## config.mk

```make
export PLATFORM = asap7
export DESIGN_NAME = run_ctrl
export DESIGN_NICKNAME = d
export VERILOG_FILES = /design/src/rtl/run_ctrl_pkg.sv /design/src/rtl/run_cnt.sv /design/src/rtl/run_ctrl.sv
export SDC_FILE = /design/constraint.sdc
export NUM_CORES = 1
export LEC_CHECK = 0
export ABC_CLOCK_PERIOD_IN_PS = 850
export BUFFER_PORTS_ARGS = -buffer_cell BUFx2_ASAP7_75t_R
export CAP_MARGIN = 20
export CORE_MARGIN = 1.2
export CORE_UTILIZATION = 30
export CORNER = WC
export CTS_CLUSTER_DIAMETER = 30
export DETAILED_ROUTE_END_ITERATION = 10
export PLACE_DENSITY = 0.56
export SYNTH_ARGS = -nofsm -noshare
export SYNTH_HDL_FRONTEND = slang
export SYNTH_SLANG_ARGS = --single-unit
```

## constraint.sdc

```tcl
# times in ps, capacitances in fF
create_clock -name clk -period 850 [get_ports clk]
set_clock_uncertainty 15 [all_clocks]
set_input_delay 42.5 -clock clk [delete_from_list [all_inputs] [get_ports clk]]
set_output_delay 42.5 -clock clk [all_outputs]
set_load 0.5 [all_outputs]
```

## src/rtl/run_ctrl_pkg.sv

```systemverilog
// Shared definitions for the run controller.
//   DATA_W              : CPU data path width (address / write data)
//   ENABLE_N, DISABLE_N : levels of the active-low CPU reset (held / released)
//   state_t             : run controller state encoding
//   is_done_write()     : recognises the end-of-run store
package run_ctrl_pkg;

  localparam int DATA_W = 32;

  localparam logic ENABLE_N  = 1'b0;
  localparam logic DISABLE_N = 1'b1;

  typedef enum logic [2:0] {
    S_IDLE = 3'd0,
    S_HOLD = 3'd1,
    S_RUN  = 3'd2,
    S_DONE = 3'd3,
    S_TMO  = 3'd4
  } state_t;

  // A store ends the run only when it is a real write to the exact address;
  // all DATA_W bits take part in the compare.
  function automatic logic is_done_write(input logic              we,
                                         input logic [DATA_W-1:0] addr,
                                         input logic [DATA_W-1:0] target);
    return we && (addr == target);
  endfunction

endpackage

```

## src/rtl/run_cnt.sv

```systemverilog
// 32-bit up counter with synchronous clear and count enable.
//   clk   : clock
//   rst_n : asynchronous active-low reset (count -> 0)
//   clr   : synchronous clear, wins over en
//   en    : increment by one this edge
//   q     : current count
module run_cnt (
  input  logic        clk,
  input  logic        rst_n,
  input  logic        clr,
  input  logic        en,
  output logic [31:0] q
);

  always_ff @(posedge clk or negedge rst_n) begin
    if (!rst_n) begin
      q <= 32'd0;
    end else if (clr) begin
      q <= 32'd0;
    end else if (en) begin
      q <= q + 32'd1;
    end
  end

endmodule

```

## src/rtl/run_ctrl.sv

```systemverilog
// Run controller: holds the CPU in reset for HOLD_CYC cycles after start,
// releases it, counts run cycles and ends the run on a store to DONE_ADDR
// (done) or after TIMEOUT run cycles (timeout). All outputs are registered.
//   clk       : clock
//   rst_n     : asynchronous active-low reset
//   start     : begin a run (honoured in IDLE, DONE and TMO)
//   memwrite  : CPU data-memory write enable
//   daddr     : CPU data address
//   wdata     : CPU data-memory write data
//   cpu_rst_n : active-low reset to the CPU
//   running   : high while the CPU runs
//   done      : sticky, run ended by the done store
//   timeout   : sticky, run ended by the cycle limit
//   cycles    : number of run cycles counted
//   result    : write data captured by the done store
module run_ctrl
  import run_ctrl_pkg::*;
#(
  parameter int unsigned       HOLD_CYC  = 2,
  parameter logic [DATA_W-1:0] DONE_ADDR = 32'h00000050,
  parameter int unsigned       TIMEOUT   = 100
) (
  input  logic              clk,
  input  logic              rst_n,
  input  logic              start,
  input  logic              memwrite,
  input  logic [DATA_W-1:0] daddr,
  input  logic [DATA_W-1:0] wdata,
  output logic              cpu_rst_n,
  output logic              running,
  output logic              done,
  output logic              timeout,
  output logic [31:0]       cycles,
  output logic [DATA_W-1:0] result
);

  localparam logic [31:0] HOLD_LAST = 32'(HOLD_CYC - 1);
  localparam logic [32:0] TMO_LIMIT = 33'(TIMEOUT);

  state_t            state, state_nxt;
  logic [31:0]       cnt_q;
  logic              cnt_clr, cnt_en;
  logic [31:0]       cnt_inc;
  logic              at_limit, done_evt;
  logic              cpu_rst_n_d, running_d, done_d, timeout_d;
  logic [31:0]       cycles_d;
  logic [DATA_W-1:0] result_d;

  // One counter serves both phases: it times the reset hold, is cleared on
  // the edge that enters RUN, and from then on equals the run cycle count.
  run_cnt u_cnt (
    .clk   (clk),
    .rst_n (rst_n),
    .clr   (cnt_clr),
    .en    (cnt_en),
    .q     (cnt_q)
  );

  assign cnt_inc  = cnt_q + 32'd1;
  // 33-bit compare so a limit of 2^32-1 cannot wrap.
  assign at_limit = ({1'b0, cnt_q} + 33'd1) == TMO_LIMIT;
  assign done_evt = is_done_write(memwrite, daddr, DONE_ADDR);

  always_ff @(posedge clk or negedge rst_n) begin
    if (!rst_n) begin
      state     <= S_IDLE;
      cpu_rst_n <= ENABLE_N;
      running   <= 1'b0;
      done      <= 1'b0;
      timeout   <= 1'b0;
      cycles    <= 32'd0;
      result    <= '0;
    end else begin
      state     <= state_nxt;
      cpu_rst_n <= cpu_rst_n_d;
      running   <= running_d;
      done      <= done_d;
      timeout   <= timeout_d;
      cycles    <= cycles_d;
      result    <= result_d;
    end
  end

  // Next-state and next-output values. The CPU stays in reset unless the
  // next state is RUN, so only RUN paths release it.
  always_comb begin
    state_nxt   = state;
    cnt_clr     = 1'b0;
    cnt_en      = 1'b0;
    cpu_rst_n_d = ENABLE_N;
    running_d   = 1'b0;
    done_d      = done;
    timeout_d   = timeout;
    cycles_d    = cycles;
    result_d    = result;

    case (state)
      S_IDLE, S_DONE, S_TMO: begin
        if (start) begin
          state_nxt = S_HOLD;
          cnt_clr   = 1'b1;
          cycles_d  = 32'd0;
          result_d  = '0;
          done_d    = 1'b0;
          timeout_d = 1'b0;
        end
      end

      S_HOLD: begin
        cnt_en = 1'b1;
        if (cnt_q == HOLD_LAST) begin
          state_nxt   = S_RUN;
          cnt_clr     = 1'b1;
          cpu_rst_n_d = DISABLE_N;
          running_d   = 1'b1;
        end
      end

      S_RUN: begin
        // The terminating cycle is itself counted.
        cnt_en   = 1'b1;
        cycles_d = cnt_inc;
        if (done_evt) begin
          state_nxt = S_DONE;
          done_d    = 1'b1;
          result_d  = wdata;
        end else if (at_limit) begin
          state_nxt = S_TMO;
          timeout_d = 1'b1;
        end else begin
          cpu_rst_n_d = DISABLE_N;
          running_d   = 1'b1;
        end
      end

      default: begin
        state_nxt = S_IDLE;
      end
    endcase
  end

endmodule

```

== Word level (Yosys, flattened, before mapping) ==
Index checks and enable logic that the tools add are counted.

* Register bits after elaboration: 102
* Input port bits: 68
* Output and inout bits: 68
* Logic and storage cells: 56

* Add/subtract/negate cells: 2
* Equal/unequal tests: 13
* Mux-type cells: 24
* Reductions and logical operators: 10

{| class="wikitable"
|+ Operators with widths
! cell !! number
|-
| two-way mux 32 bit || 4
|-
| one-hot mux 32 bit (2 select lines) || 2
|-
| adder 32 x 1 -> 33 bit, second input constant || 1
|-
| equality test 33 x 7 -> 1 bit, second input constant || 1
|-
| adder 32 x 1 -> 32 bit, second input constant || 1
|-
| equality test 32 x 1 -> 1 bit, second input constant || 1
|-
| equality test 32 x 7 -> 1 bit, second input constant || 1
|-
| two-way mux 3 bit || 4
|-
| inequality test 2 bit, second input constant || 5
|-
| two-way mux 1 bit || 9
|-
| one-hot mux 3 bit (3 select lines) || 1
|-
| one-hot mux 1 bit (2 select lines) || 4
|-
| equality test 3 x 2 -> 1 bit, second input constant || 2
|-
| AND reduction 3 bit || 2
|-
| AND reduction 4 bit || 1
|-
| nonzero test 2 bit || 2
|-
| equality test 3 x 1 -> 1 bit, second input constant || 1
|-
| equality test 3 bit, second input constant || 1
|-
| logical NOT 3 bit || 1
|-
| inequality test 3 bit, second input constant || 1
|-
| OR reduction 3 bit || 1
|-
| AND reduction 2 bit || 1
|-
| OR reduction 2 bit || 1
|-
| logical AND 1 bit || 1
|}

== Depth between registers and ports, before layout ==
Gate-level depths: netlist (run 1).

* Word-level depth: 5
* Depth in mapped cells: 10
* Mapped depth without buffers: 8

== By module ==
From an unflattened synthesis (run 1), not the netlist that was laid out.

* Cell total of the unflattened synthesis: 620
* Area, all modules: 87.888 um^2

{| class="wikitable"
|+ By module, submodules not included
! module !! times used !! cells each !! area an instance (um^2) !! sequential area each (um^2)
|-
| run_ctrl || 1 || 428 || 60.551 || 26.536
|-
| run_cnt || 1 || 192 || 27.338 || 12.131
|}

== Worst setup path before layout (run 1) ==
No wires, ideal clock.

* Path type: reg2reg
* Start: reg u_cnt.q[4]
* End: reg timeout
* Library setup time: 37.6 ps
* Arrival: 694.0 ps
* Data required time: 797.4 ps
* Setup slack: 103.4 ps
* Cell stages (with the launch flop): 10
* Path buffers: 1
* Period minus slack after synthesis: 746.6 ps
* Path through: DFFASRHQNx1 OR5x1 BUFx6f OR4x2 OR3x2 OR3x2 AO222x2 OR4x1 OR4x2 AOI21x1

* Cells in the longest elaborated chain, start to end: 4

{| class="wikitable"
|+ Ends and longest elaborated chain
! item !! RTL line !! text
|-
| start: declaration || run_cnt.sv:12 || <nowiki>output logic [31:0] q</nowiki>
|-
| start signal: assignment || run_cnt.sv:21 || <nowiki>q <= q + 32'd1;</nowiki>
|-
| adder 32 x 1 -> 33 bit || run_ctrl.sv:61 || <nowiki>assign at_limit = ({1'b0, cnt_q} + 33'd1) == TMO_LIMIT;</nowiki>
|-
| equality test 33 x 7 -> 1 bit || run_ctrl.sv:61 ||
|-
| inequality test 2 bit (no line) || n/a ||
|-
| AND reduction 4 bit (no line) || n/a ||
|-
| end signal: assignment || run_ctrl.sv:78 || <nowiki>timeout <= timeout_d;</nowiki>
|-
| end: declaration || run_ctrl.sv:32 || <nowiki>output logic timeout,</nowiki>
|}

No other way between the ends.
A chain may end at the register's enable or synchronous reset.

== Worst setup path after layout (run 1) ==
* Start: reg u_cnt.q[2]
* End: reg timeout

Same word-level chain as after synthesis.

==> qor.csv, run 1 <==
metric,value,unit
leakage,1.16,µW
gr-total-overflow,0,
hold_depth,4,
synth_xor_area_share,4.40,%
drc,0,
min_period,772,ps
grt_pass1_wl,3070,µm
setup_viol,0,
irDropWorstVdd,0.00156,V
critPathKind,reg2reg,
start_util,30.4,%
io_pins,136,
r2r_slack,78,ps
grt.total_usage,6.82,%
fin_tns_setup,0,ps
root_buffer,BUFx4,
grt_max_degree,53,
yosysWarnings,1,
ys_ff_latch,102,
clk_latency,99,ps
grt_pass1_vias,5714,
cap_violations,0,
drt-m2-wl,843,µm
instances_no_fill,979,
relSlewSlack,27.3,%
multi_input_area,34.6,µm²
wl_m4,237,µm
reg2reg_depth,9,
syn_area_per_cell,0.146,µm²
status,"complete, no violations",
clk_pin_slew,46,ps
ys_types,35,
avgViaCountPerCell,6.52,
n_fill_cell,1345,
dp_cells,876,
powerDensity,2380,nW/µm²
io_buffers,135,
clk_path_buf_depth,2,
first_pass_iters,2,
hold_path_end,result[9],
crit_fanout,10,
nets,922,
crit_path_start_kind,register,
synth_compound_area_share,19.6,%
wl_m3,931,µm
regToRegStartpoint,u_cnt.q[2],
cts_max_level,3,
dpl_cell_area,95.8,µm²
syn2layout_area_growth,29.5,%
wire_per_inst,2.09,µm
dr.max_layer_used,M5,
drtIter0Drc,124,
final-seq-area,38.7,µm²
drive_above_1_share,36.3,%
worstMarginPinSlew,232,ps
routed_wl,2050,µm
core,264,µm²
antenna_cells,0,
cts_tree,done,
hold_path.startpoint,wdata[9],
final_hold_viol_count,0,
synth_comb_area_leader,compound AO/OA/AOI/OAI gates,
cts_setup_buffers,0,
synth-simple-area-share,19.1,%
die_w,18.8,µm
r2r_end,timeout,
place.detailed.hpwl,1440,µm
numClockSinks,102,
min_path_type,in2reg,
die-height,18.8,µm
critPathCaptureType,register,
gp_congestion,0.572,
rows,60,
grt_setup_unrepaired,no,
syn-cell-area,80.2,µm²
clock.fmax,1290,MHz
required,899,ps
maxSlewViolCount,0,
cts_buffers,9,
seq_area_frac_synth,48.2,%
dieArea,352,µm²
via_count,6383,
synthCells,550,
final_area,104,µm²
synth_adder_area_share,0,%
period_share,90.9,%
ant_nets,0,
cp.arrival,821,ps
[report_power, final]
part,switching [µW],internal (µW)
sequential,4.50,71.1
clock,37.7,22.1
combinational,70.7,39.9
total,113,133
[flip-flops by register name (all words and copies together), names as in the netlist]
name / flops
cycles: 32
running: 1
result: 32
state: 3
u_cnt.q: 32
done: 1
timeout: 1
[synth_stat cells]
library cell / number / area share [%]
DFFASRHQNx1: 102 / 48
XNOR2x2: 19 / 3.8
AO21x1: 47 / 5.1
AOI211x1: 2 / 0.44
AND4x1: 7 / 0.89
OR3x2: 2 / 0.25
OR2x4: 3 / 0.44
OA21x2: 12 / 1.5
NAND2x1: 15 / 1.6
AND4x2: 1 / 0.15
OR2x2: 9 / 0.98
NOR3x1: 1 / 0.20
AND5x1: 3 / 0.44
NAND3x1: 3 / 0.60
OR5x2: 2 / 0.33
AO222x2: 1 / 0.22
TIEHIx1: 1 / 0.055
BUFx6f: 2 / 0.36
NOR2x1: 7 / 0.76
AO211x2: 1 / 0.29
OR4x1: 21 / 2.7
BUFx2: 40 / 3.6
AND2x2: 4 / 0.44
OAI22x1: 31 / 5.6
OR5x1: 5 / 0.73
AO32x1: 3 / 0.44
AND3x1: 38 / 4.1
OR3x1: 37 / 4.0
INVx1: 85 / 4.6
AOI21x1: 1 / 0.15
XOR2x2: 3 / 0.60
OAI21x1: 36 / 5.2
OA22x2: 1 / 0.18
AO221x1: 2 / 0.36
OR4x2: 3 / 0.44
[cell type report]
type                            count  area share (%)
Inverter                           85            3.59
Sequential cell                   102            37.2
Clock inverter                      4           0.365
Timing Repair Buffer              234            16.7
Multi-Input combinational cell    320            33.3
Tap cell                          120            3.37
Clock buffer                       12            1.19
Tie cell                          102            4.30
[cells by family (layout without fill, tap and decap cells)]
| group | Yosys count | count (layout) |
|---|---|---|
| buffers and inverters | 127 | 335 |
| XOR/XNOR | 22 | 22 |
| AND/OR/NAND/NOR | 161 | 161 |
| AO/OA/AOI/OAI | 137 | 137 |
| other | 1 | 102 |
| flip-flops | 102 | 102 |
[critical path, stage by stage (launching register included)]
cell and delay (ps):
DFFASRHQNx1 129, OR5x1 90, BUFx2 57, OR5x2 120, OR4x1 73, XNOR2x2 57, NAND3x1 17, OR4x1 75
OR4x2 80, AOI21x1 21
[worst max path at each step]
stage,startpoint,endpoint
final,u_cnt.q[2],timeout
after detailed placement,u_cnt.q[2],timeout
after CTS,u_cnt.q[2],timeout
after floorplan,u_cnt.q[4],timeout
after global routing,u_cnt.q[3],timeout
after global placement,u_cnt.q[2],timeout
[cell usage in the layout, fill, tap and decap left out, drive strengths merged, types with 2 or more instances in the layout]
master and instances:
XOR2 3, AO32 3, AO21 47, OR2 12
NAND2 15, AND4 8, OAI21 36, DFFASRHQN 102
TIEHI 102, AND5 3, XNOR2 19, BUF 246
OAI22 31, AOI211 2, OA21 12, AND3 38
AO221 2, OR5 7, NAND3 3, NOR2 7
OR4 24, INV 89, AND2 4, OR3 39
[per-stage QoR]
stage               total power, µW  hold slack (ps)  util [%]  worst slack (ps)
finish                          247             8.15      39.3              77.7
CTS                             249            0.262      38.9              85.3
global route                    258            0.225      39.3              69.0
global placement                185             63.7      36.3               104
floorplan                       165           -0.748         -               103
detailed placement              185             63.9      36.3              95.9
[per-layer routing]
| metal | global-route usage (%) | up-vias |
|---|---|---|
| M1 | - | 2391 |
| M2 | 17.0 | 3598 |
| M3 | 12.9 | 348 |
| M4 | 2.55 | 46 |
| M5 | 1.01 | 0 |
| M6 | 0 | 0 |
| M7 | 0 | - |
[what timing repair did]
item / 4_1_cts / 5_1_grt
endpoints found under the hold margin: 85 / 16
hold buffers: 71 / 16
setup endpoints to repair: 0 / 0
Note: power is estimated with default switching activity, not from simulation.
==> inputs of run 2 (changes only) <==
--- a/config.mk
+++ b/config.mk
@@ -6,7 +6,7 @@
 export NUM_CORES = 1
 export LEC_CHECK = 0
 export ABC_CLOCK_PERIOD_IN_PS = 850
-export BUFFER_PORTS_ARGS = -buffer_cell BUFx2_ASAP7_75t_R
+export BUFFER_PORTS_ARGS = -buffer_cell BUFx4_ASAP7_75t_R
 export CAP_MARGIN = 20
 export CORE_MARGIN = 1.2
 export CORE_UTILIZATION = 30
==> run 2 against run 1 <==
- design area grew 2.7%
- sequential power grew 0.5%
- combinational power is essentially flat
- clock power grew 14%
- sequential share of layout area shrank 0.96 points
- fmax grew 0.71%
- cell count shrank 2.0%
- routed wire length grew 0.24%
- power grew 4.7%
- non-clock buffer count shrank 20
==> qor.csv, run 2 (synthesized netlist as in run 1, its figures left out) <==
metric,value,unit
worstMarginPinSlew,244,ps
maxSlewViolCount,0,
numClockSinks,102,
crit_fanout,6,
required,901,ps
io_buffers,135,
crit_path_start_kind,register,
min_path_type,in2async,
gp_congestion,0.566,
cts_max_level,3,
antenna_cells,0,
routed_wl,2050,µm
critPathCaptureType,register,
p_int,144,µW
period_share,90.2,%
nets,902,
die_w,18.8,µm
ant_nets,0,
grt_pass1_vias,5633,
clkPwrFrac,26.3,%
die-height,18.8,µm
gr-total-overflow,0,
rows,60,
power_frac_seq,29.4,%
fin_tns_setup,0,ps
drc,0,
io_pins,136,
drive_above_1_share,34.8,%
final_cell_mix,"144 x BUFx4, 102 x DFFASRHQNx1, 102 x TIEHIx1, 84 x INVx1, 75 x BUFx2",
clk_pin_slew,47,ps
min_period,767,ps
root_buffer,BUFx4,
cap_violations,0,
fin_total_pwr,259,µW
via_count,6345,
powerDensity,2430,nW/µm²
place.detailed.hpwl,1460,µm
critPathKind,reg2reg,
clk_path_buf_depth,2,
p_comb_share,44.2,%
layout_commonest_cell,BUFx4,
setup_viol,0,
start_util,30.4,%
cts_buffers,9,
grt_pass1_wl,3150,µm
dieArea,352,µm²
reg2reg_depth,8,
wire_per_inst,2.14,µm
avgViaCountPerCell,6.62,
grt.total_usage,7.02,%
fin_util,40.4,%
grt_setup_unrepaired,no,
worst_slack,83.2,ps
largestRegisters,"cycles: 32 flops, result: 32 flops, u_cnt.q: 32 flops",
clock.fmax,1300,MHz
grt_max_degree,52,
irDropWorstVdd,0.00126,V
cp.arrival,818,ps
core,264,µm²
drtIter0Drc,144,
switchingPower,113,µW
final_hold_viol_count,0,
syn2layout_area_growth,32.9,%
status,"complete, no violations",
first_pass_iters,4,
dp_worst_setup_slack,89.8,ps
cts_tree,done,
swShare,43.7,%
leakage,1.32,µW
relSlewSlack,23.9,%
clk_latency,99,ps
==> run 2: cell count changes in the layout (fill, tap and decap cells not counted), sizes merged <==
cell	previous run	this run
INV	89	88
BUF	246	227
==> run 2: per-stage QoR <==
| step | area [µm²] | hold slack [ps] | instances |
|---|---|---|---|
| CTS | 107 | 11.4 | 959 |
| floorplan | 84.6 | -0.748 | 651 |
| global placement | 99.5 | 68.9 | 874 |
| finish | 107 | 6.35 | 959 |
| global route | 107 | 4.94 | 959 |
| detailed placement | 99.5 | 68.4 | 874 |
==> run 2: power by group through the flow <==
stage	clock network, µW	registers [µW]	logic, µW
CTS	70.1	76.1	115
finish	68.1	76.2	114
global placement	0	78.3	110
global route	73.3	76.5	121
detailed placement	0	78.4	110
floorplan	0	78.4	86.6
==> run 2: metal layers <==
layer / share of wire (%) / wire [µm] / vias to the layer above / global-route usage (%)
M1: - / - / 2351 / -
M2: 42 / 868 / 3613 / 17.8
M3: 44 / 911 / 331 / 12.9
M4: 10 / 211 / 50 / 1.92
M5: 3.0 / 62 / 0 / 1.92
M6: 0 / 0 / 0 / 0
M7: 0 / 0 / - / 0
==> run 2: path summary, 6_finish.rpt <==
path                             from          end  slack, ps
min                             rst_n   result[24]          6
min reg2reg                 cycles[7]    cycles[7]         67
max                        u_cnt.q[4]      timeout         83
min in group clk             wdata[5]    result[5]         17
max in group asynchronous       rst_n  u_cnt.q[13]        708
max reg2reg                u_cnt.q[4]      timeout         83
==> run 2: critical path, stage by stage, from the launching register on <==
cell and delay (ps):
DFFASRHQNx1 132, OR5x1 103, OR4x2 95, OR3x2 77, OR3x2 73, AO222x2 70
OR4x1 67, OR4x2 78, AOI21x1 22
==> run 2: final cells by class <==
| type | instances | area (µm²) |
|---|---|---|
| inverter | 85 | 3.73 |
| clock inverter | 3 | 0.277 |
| sequential | 102 | 38.7 |
| tie | 102 | 4.46 |
| timing repair buffer | 214 | 19.7 |
| multi-input combinational | 320 | 34.6 |
| tap | 120 | 3.50 |
| clock buffer | 13 | 1.68 |
| fill | 1352 | 158 |
==> run 2: what timing repair did <==
action	4_1_cts	5_1_grt
hold endpoints to repair	84	0
setup buffers	0	0
hold buffers	69	0
==> inputs of run 3 (changes only) <==
--- a/config.mk
+++ b/config.mk
@@ -5,15 +5,16 @@
 export SDC_FILE = /design/constraint.sdc
 export NUM_CORES = 1
 export LEC_CHECK = 0
-export ABC_CLOCK_PERIOD_IN_PS = 850
+export ABC_CLOCK_PERIOD_IN_PS = 770
 export BUFFER_PORTS_ARGS = -buffer_cell BUFx4_ASAP7_75t_R
 export CAP_MARGIN = 20
 export CORE_MARGIN = 1.2
-export CORE_UTILIZATION = 30
+export CORE_UTILIZATION = 35
 export CORNER = WC
 export CTS_CLUSTER_DIAMETER = 30
 export DETAILED_ROUTE_END_ITERATION = 10
-export PLACE_DENSITY = 0.56
+export GPL_ROUTABILITY_DRIVEN = 0
+export PLACE_DENSITY = 0.62
 export SYNTH_ARGS = -nofsm -noshare
 export SYNTH_HDL_FRONTEND = slang
 export SYNTH_SLANG_ARGS = --single-unit
==> constraint.sdc (replaced) <==
# times in ps, capacitances in fF
create_clock -name clk -period 770 [get_ports clk]
set_clock_uncertainty 15 [all_clocks]
set_input_delay 38.5 -clock clk [delete_from_list [all_inputs] [get_ports clk]]
set_output_delay 38.5 -clock clk [all_outputs]
set_load 0.5 [all_outputs]
==> run 3 against run 2 <==
- global-route usage grew 0.73 points
- power grew 6.2%
- combinational power grew 11%
- clock power shrank 3.8%
- sequential power is 9.2% higher
- core utilization rose by 7.6 points
- cell count up 0.73%
- critical endpoint unchanged
- largest cell class unchanged
- largest power group unchanged
==> qor.csv, run 3 (synthesized netlist as in run 1, its figures left out) <==
metric,value,unit
status,"complete, no violations",
instances_no_fill,966,
final_hold_viol_count,0,
io_pins,136,
avgViaCountPerCell,6.64,
place.detailed.hpwl,1440,µm
largestRegisters,"cycles: 32 flops, result: 32 flops, u_cnt.q: 32 flops",
ant_nets,0,
clk_pin_slew,49,ps
dp_cells,880,
grt_pass1_wl,3100,µm
final_cell_mix,"144 x BUFx4, 102 x DFFASRHQNx1, 102 x TIEHIx1, 92 x BUFx2, 84 x INVx1",
crit_fanout,7,
worstMarginPinSlew,255,ps
grt_setup_unrepaired,no,
clk_latency,101,ps
hold_slack,3.01,ps
worstPathBufferInverterCount,0,
crit_path_start_kind,register,
cts_max_level,3,
io_buffers,135,
cts_tree,done,
setup_viol,0,
required,821,ps
powerDensity,2560,nW/µm²
nets,919,
grt.total_usage,7.76,%
drt-m2-wl,751,µm
gr-total-overflow,0,
crit_path_top_delay_cell,OR5x1,
layout_commonest_cell,BUFx4,
wire_per_inst,2.06,µm
die_w,17.5,µm
cp.arrival,792,ps
clock.fmax,1350,MHz
min_period,741,ps
routed_wl,1990,µm
root_buffer,BUFx4,
cts_buffers,9,
rows,55,
maxSlewViolCount,0,
drtIter0Drc,100,
cp_cell_sequence,"OR5x1, OR4x2, OR3x2, OR3x2, AO222x2, OR4x1, OR4x2, AOI21x1",
syn2layout_area_growth,33.7,%
first_pass_iters,4,
start_util,35.9,%
period_share,96.2,%
die-height,17.5,µm
numClockSinks,102,
antenna_cells,0,
leakage,1.34,µW
wl_m4,206,µm
core,224,µm²
n_fill_cell,1122,
drc,0,
critical-path-top-delay-family,simple AND/OR/NAND/NOR gates,
grt_pass1_vias,6007,
relSlewSlack,20.2,%
grt_max_degree,43,
final-seq-area,38.7,µm²
cts_setup_buffers,0,
critPathKind,reg2reg,
r2r_slack,29,ps
clk_path_buf_depth,2,
min_path_type,in2async,
drive_above_1_share,36.1,%
dieArea,308,µm²
dr.max_layer_used,M5,
via_count,6414,
critPathCaptureType,register,
fin_tns_setup,0,ps
irDropWorstVdd,0.00188,V
hold_buffers,70,
critical-path-max-stage-delay,105,ps
cap_violations,0,
wl_m3,964,µm
multi_input_area,34.6,µm²
run 3: changes by cell type in the layout (fill, tap and decap cells not counted), sizes merged:
cell,previous run,this run
INV,88,92
BUF,227,240
run 3: where the power goes:
| part | internal [µW] | switching (µW) | total [µW] |
|---|---|---|---|
| clock | 21.2 | 44.3 | 65.5 |
| sequential | 78.5 | 4.52 | 83.2 |
| combinational | 48.0 | 77.0 | 126 |
run 3: final timing paths:
kind                                  from     endpoint  cells after the start
worst min-delay path                 rst_n  u_cnt.q[13]                      4
min in group clk                  wdata[2]    result[2]                      4
worst min register to register  cycles[23]   cycles[23]                      1
worst max register to register  u_cnt.q[4]      timeout                      8
max in group asynchronous            rst_n         done                      5
worst max-delay path            u_cnt.q[4]      timeout                      8
run 3: cell type report:
class	count	area share, %
sequential	102	36.0
tie	102	4.16
clock inverter	7	0.652
tap	110	2.99
timing repair buffer	231	19.6
multi-input combinational	320	32.2
clock buffer	9	0.856
inverter	85	3.48
run 3: stage by stage:
step	utilization [%]	setup slack [ps]	instance area (µm²)	power, µW
2_1_floorplan	-	23.4	84.6	182
3_3_place_gp	44.9	51.4	100	207
3_5_place_dp	44.9	40.8	100	207
4_1_cts	48.0	31.6	107	278
5_1_grt	48.0	18.5	107	287
6_report	48.0	29.2	107	275
run 3: layer usage:
| layer | vias to the layer above | track usage [%] |
|---|---|---|
| M1 | 2385 | - |
| M2 | 3567 | 17.9 |
| M3 | 391 | 15.8 |
| M4 | 71 | 2.32 |
| M5 | 0 | 1.74 |
| M6 | 0 | 0 |
| M7 | - | 0 |
run 3: worst min-delay path, stage by stage:
cell and delay, ps:
BUFx2 19, BUFx2 23, BUFx2 23, BUFx4 59
